--- src/rtl/bash_perm_ctrl.sv ---
// ============================================================================
// bash_perm_ctrl
// ----------------------------------------------------------------------------
// Control unit for the bash-f sponge permutation core. Sequences the prepare,
// start and round phases of one permutation per absorbed block, provides the
// round index used for round-constant selection, and buffers one start
// request that arrives mid-permutation so blocks can run back-to-back.
//
// Parameters
//   ROUNDS  total permutation rounds (ROUNDS/RPC >= 2)
//   RPC     rounds unrolled per work cycle (must divide ROUNDS)
//
// Ports
//   clk_i           clock, all state changes on the rising edge
//   rst_ni          synchronous active-low reset
//   prep_active_i   request: load a fresh state (new message)
//   start_active_i  request: run one permutation on the current state
//   prep_o          prep request accepted; datapath loads its initial state
//   start_o         start request accepted; datapath absorbs its block
//   first_o         qualifies start_o for the first block after a prep
//   work_o          datapath applies RPC rounds this cycle
//   round_o         index of the first round applied this cycle (0 when idle)
//   active_o        permutation in progress (same as work_o)
//   rdy_o           a start request would be accepted or buffered now
//   done_o          one-cycle pulse after a permutation's final work cycle
//   pend_o          a start request is buffered
// ============================================================================
module bash_perm_ctrl #(
    parameter  int ROUNDS = 24,
    parameter  int RPC    = 1,
    localparam int ITER   = ROUNDS / RPC,
    localparam int CW     = $clog2(ITER),
    localparam int RW     = $clog2(ROUNDS)
) (
    input  logic          clk_i,
    input  logic          rst_ni,
    input  logic          prep_active_i,
    input  logic          start_active_i,
    output logic          prep_o,
    output logic          start_o,
    output logic          first_o,
    output logic          work_o,
    output logic [RW-1:0] round_o,
    output logic          active_o,
    output logic          rdy_o,
    output logic          done_o,
    output logic          pend_o
);

    typedef enum logic [2:0] {
        S_IDLE  = 3'd0,
        S_PREP  = 3'd1,
        S_START = 3'd2,
        S_WORK  = 3'd3,
        S_WAIT  = 3'd4
    } state_t;

    state_t        state;
    logic [CW-1:0] k;      // work-cycle index within the current permutation
    logic          pend;   // one buffered start request
    logic          done;   // completion pulse, registered

    logic last_work;
    assign last_work = (k == CW'(ITER - 1));

    // ------------------------------------------------------------------------
    // State, counter and flags
    // ------------------------------------------------------------------------
    // NOTE: sequential state uses non-blocking assignments so every register
    // samples the pre-edge values, independent of statement order.
    always_ff @(posedge clk_i) begin
        if (!rst_ni) begin
            state <= S_IDLE;
            k     <= '0;
            pend  <= 1'b0;
            done  <= 1'b0;
        end else begin
            done <= 1'b0;
            case (state)
                S_IDLE: begin
                    if (prep_active_i) state <= S_PREP;
                end
                S_PREP: begin
                    if (start_active_i) state <= S_START;
                end
                S_START: begin
                    // The START cycle is itself the first work cycle (k = 0),
                    // so the counter continues from 1 in WORK.
                    k     <= CW'(1);
                    pend  <= 1'b0;
                    state <= S_WORK;
                end
                S_WORK: begin
                    if (prep_active_i) begin
                        // Abort: the buffered start belongs to the old message.
                        pend  <= 1'b0;
                        state <= S_PREP;
                    end else begin
                        if (start_active_i) pend <= 1'b1;
                        if (last_work) begin
                            done  <= 1'b1;
                            state <= (pend || start_active_i) ? S_START : S_WAIT;
                        end else begin
                            k <= k + CW'(1);
                        end
                    end
                end
                S_WAIT: begin
                    if (prep_active_i)       state <= S_PREP;
                    else if (start_active_i) state <= S_START;
                end
                default: state <= S_IDLE;
            endcase
        end
    end

    // ------------------------------------------------------------------------
    // Mealy outputs; everything is held low while reset is asserted
    // ------------------------------------------------------------------------
    // NOTE: every output gets a default before the case so no path leaves a
    // signal unassigned, which would otherwise infer a latch.
    always_comb begin
        prep_o  = 1'b0;
        start_o = 1'b0;
        first_o = 1'b0;
        work_o  = 1'b0;
        round_o = '0;
        rdy_o   = 1'b0;
        if (rst_ni) begin
            case (state)
                S_IDLE: begin
                    rdy_o  = prep_active_i;
                    prep_o = prep_active_i;
                end
                S_PREP: begin
                    rdy_o = 1'b1;
                    if (start_active_i) begin
                        start_o = 1'b1;
                        first_o = 1'b1;
                    end else begin
                        prep_o = prep_active_i;
                    end
                end
                S_START: begin
                    work_o = 1'b1;
                end
                S_WORK: begin
                    work_o  = 1'b1;
                    round_o = RW'(int'(k) * RPC);
                    rdy_o   = ~pend;
                    if (prep_active_i) begin
                        prep_o = 1'b1;
                    end else if (last_work && (pend || start_active_i)) begin
                        start_o = 1'b1;
                    end
                end
                S_WAIT: begin
                    rdy_o = 1'b1;
                    if (prep_active_i)       prep_o  = 1'b1;
                    else if (start_active_i) start_o = 1'b1;
                end
                default: ;
            endcase
        end
    end

    assign active_o = work_o;
    assign done_o   = rst_ni & done;
    assign pend_o   = rst_ni & pend;

endmodule

--- config.mk ---
export PLATFORM = ihp-sg13g2
export DESIGN_NAME = bash_perm_ctrl
export DESIGN_NICKNAME = d
export VERILOG_FILES = /design/src/rtl/bash_perm_ctrl.sv
export SDC_FILE = /design/constraint.sdc
export NUM_CORES = 1
export LEC_CHECK = 0
export BUFFER_PORTS_ARGS = -buffer_cell sg13g2_buf_2
export CAP_MARGIN = 40
export CORE_AREA = 35 35 98 101
export CTS_CLUSTER_SIZE = 8
export DETAILED_ROUTE_END_ITERATION = 16
export DIE_AREA = 0 0 133 136
export GPL_TIMING_DRIVEN = 0
export PLACE_DENSITY = 0.58
export SYNTH_ARGS = -nofsm -noshare
export SYNTH_HDL_FRONTEND = slang
export SYNTH_SLANG_ARGS = --single-unit
--- constraint.sdc ---
create_clock -name clk_i -period 1.5 [get_ports clk_i]
set_input_delay 0.3 -clock clk_i [delete_from_list [all_inputs] [get_ports clk_i]]
set_output_delay 0.3 -clock clk_i [all_outputs]
set_load 0.02 [all_outputs]
==> results of run 1 <==
per-stage QoR:
step	hold WS [ns]	instances	setup TNS [ns]	instance area [um2]	util
2_1_floorplan	0.3041	110	0	1510	-
3_3_place_gp	0.3335	125	0	1646	0.4327
3_5_place_dp	0.3386	131	0	1689	0.4442
4_1_cts	0.2789	134	0	1718	0.4518
5_1_grt	0.2713	134	-0.009332	1729	0.4547
6_report	0.2793	134	0	1729	0.4547
kinds of logic (layout without fill, tap and decap cells):
kind of cell	after synthesis	in the layout	share of synthesized area
AOI/OAI and AO/OA	25	25	0.1771
muxes	1	1	0.01256
DFF	10	10	0.3392
other	1	10	0.005025
buffers and inverters	13	37	0.1068
and+or+nand+nor	51	51	0.3593
Yosys cell counts, drive strengths merged:
| master | count |
|---|---|
| and2 | 8 |
| nand2 | 7 |
| inv | 7 |
| and4 | 1 |
| tiehi | 1 |
| nand2b | 4 |
| o21ai | 9 |
| nor2 | 6 |
| nand3 | 3 |
| dfrbpq | 10 |
| and3 | 4 |
| nor4 | 2 |
| a21o | 1 |
| nand4 | 4 |
| nor2b | 5 |
| buf | 6 |
| nor3 | 5 |
| a221oi | 3 |
| nand3b | 2 |
| a22oi | 2 |
| mux2 | 1 |
| a21oi | 10 |
state kept, by name, summed over array words and instances (netlist names):
register and flops:
state 3, k 5, pend 1, done 1
layout make-up:
cell class                      instances  area [um2]  share of cell area
Multi-Input combinational cell         77       792.9              0.4586
Sequential cell                        10       489.9              0.2833
Timing Repair Buffer                   21       192.3              0.1112
Buffer                                  6       116.1             0.06716
Inverter                                7       38.10             0.02204
Clock buffer                            3       27.22             0.01574
Tie cell                               10       72.58             0.04197
power groups by stage:
| stage | Sequential (mW) | Clock, mW | Combinational, mW |
|---|---|---|---|
| detailed placement | 0.383 | 0 | 0.0979 |
| floorplan | 0.381 | 0 | 0.0704 |
| finish | 0.375 | 0.108 | 0.0994 |
| CTS | 0.375 | 0.107 | 0.0981 |
| global placement | 0.383 | 0 | 0.0942 |
| global route | 0.375 | 0.114 | 0.108 |
routing by layer:
| layer | share of wire | vias up | track usage | routed length, um |
|---|---|---|---|---|
| Metal1 | - | 423 | - | - |
| Metal2 | 0.54 | 351 | 0.05908 | 1720 |
| Metal3 | 0.45 | 14 | 0.03830 | 1434 |
| Metal4 | 0.012 | 0 | 0 | 39 |
| Metal5 | 0 | - | 0 | 0 |
worst max path at each step:
stage | from | to | slack [ns]
global placement | prep_active_i | start_o | 0.24
floorplan | rst_ni | work_o | 0.35
CTS | state[2] | start_o | 0.02
global route | state[2] | start_o | -0.009
finish | state[2] | start_o | 0.06
detailed placement | rst_ni | rdy_o | 0.05
worst reg2reg max path: stages, from the launching register on:
cell and delay [ns]:
dfrbpq_1 0.26, buf_8 0.11, buf_1 0.16, a21oi_1 0.10, o21ai_1 0.11, and3_1 0.13
what timing repair did:
action                     4_1_cts  5_1_grt
pin swaps                        0        0
setup buffers                    0        0
setup endpoints to repair        1        4
resized for setup                1        4
==> flow_metrics.env, run 1 <==
export IMPL_r2r_setup_slack_ns=0.52
export IMPL_routed_wl_um=3195
export IMPL_finalHoldViolCount=0
export IMPL_min_from="rst_ni"
export IMPL_cp_max_fo=8
export IMPL_grt_max_degree=9
export IMPL_ys_seq_area_frac=0.3392
export IMPL_status="complete, no violations"
export IMPL_final_cell_mix="21 x buf_2, 10 x dfrbpq_1, 10 x tiehi, 9 x o21ai_1, 9 x a21oi_1"
export IMPL_dr_total_vias=788
export IMPL_cts_buffer_depth=2
export IMPL_antenna_cells=0
export IMPL_io_pin_count=17
export IMPL_routabilityCongestion=0.4686
export IMPL_fin_crit_ns=1.440
export IMPL_synth_distinct_cells=29
export IMPL_power_switching_uw=131.4
export IMPL_worstHoldPathCells=2
export IMPL_wire_per_inst_um=23.84
export IMPL_drcViolationCount=0
export IMPL_ys_seq_elements=10
export IMPL_min_to="state[0]"
export IMPL_vdd_drop_max_mv=2.558
export IMPL_power_internal_uw=450.8
export IMPL_power_density_nw_per_um2=336.8
export IMPL_numCtsBuffers=3
export IMPL_cp_slowest_cell="dfrbpq_1"
export IMPL_switching_share=0.2256
export IMPL_grt_pass1_wl_um=4845
export IMPL_slew_violations=0
export IMPL_critical_path_buf_inv_count=3
export IMPL_yosys_warnings=1
export IMPL_rows=16
export IMPL_reg2regPathDepth=5
export IMPL_p_leak_nw=135.9
export IMPL_crit_cells=7
export IMPL_htreeDepth=1
export IMPL_drive_above_1_share=0.2836
export IMPL_skew_ns=0.006861
export IMPL_synth_area_per_cell_um2=14.30
export IMPL_cap_violations=0
export IMPL_cts_root_buf="buf_2"
export IMPL_ys_top_cells_by_area="dfrbpq_1 34%, buf_8 6.5%, a21oi_1 5.7%, o21ai_1 5.7%, and2_1 5.0%"
export IMPL_n_fill_cell=250
export IMPL_hold_buffers=0
export IMPL_initial_core_util=0.3798
export IMPL_cts_sinks=10
export IMPL_drv_fanout=0
export IMPL_antenna_found_initial=0
export IMPL_drt_iter0_markers=77
export IMPL_seqPwrFrac=0.644
export IMPL_synthToLayoutAreaGrowth_pct=19.72
export IMPL_die_height_um=136
export IMPL_r2r_end="state[0]"
export IMPL_grt_pass1_vias=775
export IMPL_numPortBuffers=15
export IMPL_finalPower_uw=582.4
export IMPL_syn_inst=101
export IMPL_grt_use_total=0.02374
export IMPL_fin_nets=140
export IMPL_core_area_um2=3803
export IMPL_worstPathCellList="buf_8 -> buf_4 -> nor2b_2 -> a22oi_1 -> o21ai_1 -> and3_1 -> buf_2"
export IMPL_path_clk_slew_ns=0.08
export IMPL_max_slew_margin=0.9192
export IMPL_max_stage_delay_ns=0.21
export IMPL_critical_path_class="flop to output pin"
export IMPL_hpwlAfterDp_um=2557
export IMPL_clkLatencyLatePin_ns=0.17
export IMPL_finalWorstSetupSlack_ns=0.05953
export IMPL_synth_top_area_cell="dfrbpq_1"
export IMPL_setup_viol=0
export IMPL_cp_required_ns=1.20
export IMPL_rsz0062_at_grt="yes"
export IMPL_cp_arrival_ns=1.14
export IMPL_die_x_um=133
export IMPL_dr_pass1_iters=4
export IMPL_tightest_slew_ns=0.2025
export IMPL_clkPwrFrac=0.185
export IMPL_cts_tree="built"
export IMPL_hold_class="input port to flop"
export IMPL_syn_cell_area_um2=1444
export IMPL_yosysTopAreaCellShare=0.3392
export IMPL_final_common_cell="buf_2"
export IMPL_timing_rr_start="state[0]"
export IMPL_vias_per_cell=5.881
export IMPL_fmax_mhz=694.2
export IMPL_nWellTaps=0
export IMPL_end_kind="output pin"
export IMPL_ant_nets=0
export IMPL_share_comb_of_total_power=0.171
export IMPL_die_area_um2=18090
export IMPL_grt_overflow_total=0
export IMPL_critical_path_top_delay_family="buffers and inverters"
export IMPL_setup_worst_path_start_class="flop"
export IMPL_pre_cts_slack_ns=0.05164
export IMPL_finalCritPeriodShare=0.9603
No activity file was read; power rests on OpenSTA's default activity.
==> run 2: changes to the inputs <==
BUFFER_PORTS_ARGS = -buffer_cell sg13g2_buf_4   (was -buffer_cell sg13g2_buf_2)
CELL_PAD_IN_SITES_DETAIL_PLACEMENT = 1   (was not set)
CELL_PAD_IN_SITES_GLOBAL_PLACEMENT = 1   (was not set)
PLACE_DENSITY = 0.71   (was 0.58)
REMOVE_ABC_BUFFERS = 1   (was not set)
==> flow_metrics.env, run 2 (synthesized netlist as in run 1, its figures left out) <==
export IMPL_numCtsBuffers=3
export IMPL_path_clk_slew_ns=0.07
export IMPL_largest_reg_flops=5
export IMPL_hpwlAfterDp_um=2837
export IMPL_setup_viol=0
export IMPL_end_kind="output pin"
export IMPL_clkLatencyLatePin_ns=0.17
export IMPL_skew_ns=0.001433
export IMPL_grt_use_total=0.02590
export IMPL_antenna_cells=0
export IMPL_placedInstanceArea_um2=1677
export IMPL_vias_per_cell=6.123
export IMPL_grt_pass1_vias=815
export IMPL_htreeDepth=1
export IMPL_rows=16
export IMPL_cts_root_buf="buf_2"
export IMPL_grt_overflow_total=0
export IMPL_finalCritPeriodShare=0.9348
export IMPL_cp_arrival_ns=1.10
export IMPL_cts_sinks=10
export IMPL_die_area_um2=18090
export IMPL_grt_max_degree=9
export IMPL_io_pin_count=17
export IMPL_largest_registers="k: 5 flops, state: 3 flops"
export IMPL_drt_iter0_markers=26
export IMPL_power_density_nw_per_um2=336.0
export IMPL_core_area_um2=3803
export IMPL_tightest_slew_ns=0.1852
export IMPL_stdcell_count=130
export IMPL_cp_slowest_cell="dfrbpq_1"
export IMPL_status="complete, no violations"
export IMPL_drv_fanout=0
export IMPL_max_stage_delay_ns=0.23
export IMPL_vdd_drop_max_mv=2.645
export IMPL_grt_pass1_wl_um=5212
export IMPL_largest_register="k"
export IMPL_rsz0062_at_grt="no"
export IMPL_die_height_um=136
export IMPL_multi_input_comb_area_um2=792.9
export IMPL_final_cell_mix="17 x buf_4, 10 x dfrbpq_1, 10 x tiehi, 9 x o21ai_1, 9 x a21oi_1"
export IMPL_initial_core_util=0.3798
export IMPL_setup_worst_path_start_class="flop"
export IMPL_placed_cells=127
export IMPL_hold_class="input port to flop"
export IMPL_finalPower_uw=577.3
export IMPL_dr_pass1_iters=4
export IMPL_fmax_mhz=713.2
export IMPL_cp_required_ns=1.20
export IMPL_cts_buffer_depth=2
export IMPL_numPortBuffers=16
export IMPL_wire_per_inst_um=27.03
export IMPL_routabilityCongestion=0.4831
export IMPL_cp_max_fo=8
export IMPL_cpMostUsedCell="buf_4"
export IMPL_finalHoldViolCount=0
export IMPL_dr_total_vias=796
export IMPL_cts_tree="built"
export IMPL_slew_violations=0
export IMPL_critical_path_buf_inv_count=2
export IMPL_critical_path_top_delay_family="simple AND/OR/NAND/NOR gates"
export IMPL_seq_area_um2=489.9
export IMPL_max_slew_margin=0.9261
export IMPL_critical_path_class="flop to output pin"
export IMPL_n_fill_cell=292
export IMPL_cap_violations=0
export IMPL_antenna_found_initial=0
export IMPL_die_x_um=133
export IMPL_final_area_um2=1718
export IMPL_routed_wl_um=3514
export IMPL_nWellTaps=0
export IMPL_drcViolationCount=0
export IMPL_worstPathCellList="buf_4 -> nor2b_2 -> a21oi_1 -> o21ai_1 -> and3_1 -> buf_4"
export IMPL_ant_nets=0
export IMPL_drive_above_1_share=0.2692
export IMPL_fin_nets=136
export IMPL_fin_crit_ns=1.402
export IMPL_p_leak_nw=124.6
export IMPL_final_common_cell="buf_4"
export IMPL_synthToLayoutAreaGrowth_pct=18.97
run 2: cell count changes in the layout (fill, tap and decap cells not counted), sizes merged:
cell / delta
buf: -4
run 2: stage by stage:
stage,setup TNS [ns],hold slack (ns),util,setup slack [ns]
2_1_floorplan,0,0.3041,-,0.3763
3_3_place_gp,0,0.3378,0.4275,0.1760
3_5_place_dp,-0.01948,0.3399,0.4408,-0.01948
4_1_cts,0,0.2738,0.4490,0.02130
5_1_grt,0,0.2674,0.4518,0.01212
6_report,0,0.2781,0.4518,0.09783
run 2: what timing repair did:
action	CTS	global route
setup buffers	0	0
gates resized for setup	2	4
gates cloned	0	0
hold buffers	0	0
setup endpoints to repair	2	7
run 2: routing by layer:
| layer | global-route usage | vias up | routed length, um |
|---|---|---|---|
| Metal1 | - | 411 | - |
| Metal2 | 0.06034 | 373 | 1859 |
| Metal3 | 0.04495 | 12 | 1626 |
| Metal4 | 0 | 0 | 29 |
| Metal5 | 0 | - | 0 |
run 2: power breakdown:
part	total [mW]	internal, mW	switching [mW]
Sequential	0.375	0.368	0.00629
Clock	0.104	0.0401	0.0642
Combinational	0.0983	0.0378	0.0605
run 2: area by class of cell:
type | instances | area share
timing repair buffer | 23 | 0.1721
multi-input combinational | 77 | 0.4615
inverter | 7 | 0.02323
clock buffer | 3 | 0.01584
sequential | 10 | 0.2851
tie | 10 | 0.04224
run 2: final timing paths:
path                  start        to  cells after the start  slack [ns]
min          start_active_i  state[2]                      2        0.28
min reg2reg            k[3]      k[3]                      2        0.35
max reg2reg        state[1]      k[4]                      5        0.43
max                state[2]   start_o                      6         0.1
==> run 3: changes to the inputs <==
GPL_TIMING_DRIVEN = not set   (was 0)
PLACE_DENSITY = 0.76   (was 0.71)
==> flow_metrics.env, run 3 (synthesized netlist as in run 1, its figures left out) <==
export IMPL_ant_nets=0
export IMPL_dr_total_vias=802
export IMPL_cts_buffer_depth=2
export IMPL_final_cell_mix="16 x buf_4, 10 x dfrbpq_1, 10 x tiehi, 9 x o21ai_1, 9 x a21oi_1"
export IMPL_share_comb_of_total_power=0.162
export IMPL_vdd_drop_max_mv=2.016
export IMPL_routabilityCongestion=0.4829
export IMPL_r2r_setup_slack_ns=0.39
export IMPL_hpwlAfterDp_um=2992
export IMPL_max_slew_margin=0.9354
export IMPL_drcViolationCount=0
export IMPL_htreeDepth=1
export IMPL_tightest_slew_ns=0.1620
export IMPL_p_leak_nw=124.8
export IMPL_path_clk_slew_ns=0.07
export IMPL_wire_per_inst_um=27.58
export IMPL_largest_register="k"
export IMPL_hold_class="input port to flop"
export IMPL_power_internal_uw=444.7
export IMPL_setup_worst_path_start_class="flop"
export IMPL_grt_pass1_wl_um=5594
export IMPL_metal2_usage=0.06998
export IMPL_finalCritPeriodShare=0.9348
export IMPL_finalHoldViolCount=0
export IMPL_worstHoldPathCells=2
export IMPL_largest_reg_flops=5
export IMPL_antenna_cells=0
export IMPL_grt_overflow_total=0
export IMPL_cts_setup_buffers=0
export IMPL_rows=16
export IMPL_use_metal3=0.04299
export IMPL_dr_pass1_iters=4
export IMPL_vias_per_cell=6.169
export IMPL_placedInstanceArea_um2=1677
export IMPL_top_usage_layer="Metal2"
export IMPL_antenna_found_initial=0
export IMPL_setup_viol=0
export IMPL_min_from="start_active_i"
export IMPL_min_to="state[2]"
export IMPL_cp_required_ns=1.20
export IMPL_setup_tns_ns=0
export IMPL_switching_share=0.2241
export IMPL_fin_nets=136
export IMPL_critical_path_class="flop to output pin"
export IMPL_cts_resized_gates=0
export IMPL_cp_max_fo=6
export IMPL_grt_pass1_vias=868
export IMPL_drive_above_1_share=0.2308
export IMPL_power_switching_uw=128.5
export IMPL_io_pin_count=17
export IMPL_rsz0062_at_grt="no"
export IMPL_numPortBuffers=16
export IMPL_cap_violations=0
export IMPL_drt_iter0_markers=33
export IMPL_slew_violations=0
export IMPL_final_common_cell="buf_4"
export IMPL_power_density_nw_per_um2=336.5
export IMPL_nWellTaps=0
export IMPL_die_height_um=136
export IMPL_skew_ns=0.003343
export IMPL_fin_crit_ns=1.402
export IMPL_grt_max_degree=9
export IMPL_final_area_um2=1704
export IMPL_reg2regPathDepth=5
export IMPL_drv_fanout=0
export IMPL_largest_registers="k: 5 flops, state: 3 flops"
export IMPL_status="complete, no violations"
export IMPL_die_x_um=133
export IMPL_timing_rr_start="state[1]"
export IMPL_pre_cts_slack_ns=0.3038
export IMPL_fin_util=0.4480
export IMPL_hold_buffers=0
export IMPL_r2r_end="k[0]"
export IMPL_numCtsBuffers=3
export IMPL_die_area_um2=18090
export IMPL_synthToLayoutAreaGrowth_pct=17.96
export IMPL_cts_tree="built"
export IMPL_clkPwrFrac=0.181
export IMPL_cts_sinks=10
export IMPL_grt_use_total=0.02745
export IMPL_finalWorstSetupSlack_ns=0.09780
export IMPL_core_area_um2=3803
export IMPL_initial_core_util=0.3798
export IMPL_fmax_mhz=713.2
export IMPL_clkLatencyLatePin_ns=0.17
export IMPL_end_kind="output pin"
export IMPL_routed_wl_um=3586
export IMPL_cp_arrival_ns=1.10
export IMPL_cts_root_buf="buf_2"
export IMPL_grtUsagemetal4=0
export IMPL_seqPwrFrac=0.657
-- run 3: changes by cell type in the layout (fill, tap and decap cells not counted) --
cell	before	now
inv_1	6	7
buf_1	3	7
buf_4	17	16
inv_2	1	0
buf_2	6	3
-- run 3: metrics by stage --
step | hold slack [ns] | cells | power [mW]
finish | 0.2828 | 130 | 0.5733
global route | 0.2765 | 130 | 0.5934
CTS | 0.2770 | 130 | 0.5765
detailed placement | 0.3485 | 127 | 0.4768
global placement | 0.3317 | 127 | 0.4744
floorplan | 0.3041 | 104 | 0.4344
-- run 3: power groups by stage --
stage | Combinational, mW | Clock, mW | Sequential, mW
floorplan | 0.0487 | 0 | 0.386
CTS | 0.0935 | 0.107 | 0.376
global placement | 0.0912 | 0 | 0.383
finish | 0.0932 | 0.104 | 0.377
detailed placement | 0.0932 | 0 | 0.384
global route | 0.103 | 0.113 | 0.377
-- run 3: how the worst max path moves through the flow --
| stage | startpoint | endpoint | depth (start not counted) |
|---|---|---|---|
| after global routing | state[0] | start_o | 6 |
| after CTS | state[0] | start_o | 6 |
| after floorplan | state[0] | round_o[1] | 4 |
| after detailed placement | state[0] | start_o | 6 |
| after global placement | prep_active_i | start_o | 6 |
| final | state[0] | start_o | 6 |
-- run 3: per-layer routing --
layer | vias to the layer above | wire [um]
Metal5 | - | 0
Metal4 | 0 | 99
Metal3 | 18 | 1573
Metal2 | 372 | 1913
Metal1 | 412 | -
-- run 3: final cells by class --
cell class              count  area, um2
clock buffers               3      27.22
fillers                   292       2099
inverters                   7      38.10
multi-input cells          77      792.9
flip-flops and latches     10      489.9
tie cells                  10      72.58
repair buffers             23      283.0
-- run 3: critical path, stage by stage, from the launching register on --
cell      delay, ns
dfrbpq_1       0.22
buf_1          0.16
and2_1         0.16
nand3_1        0.10
o21ai_1        0.06
and3_1         0.14
buf_4          0.10
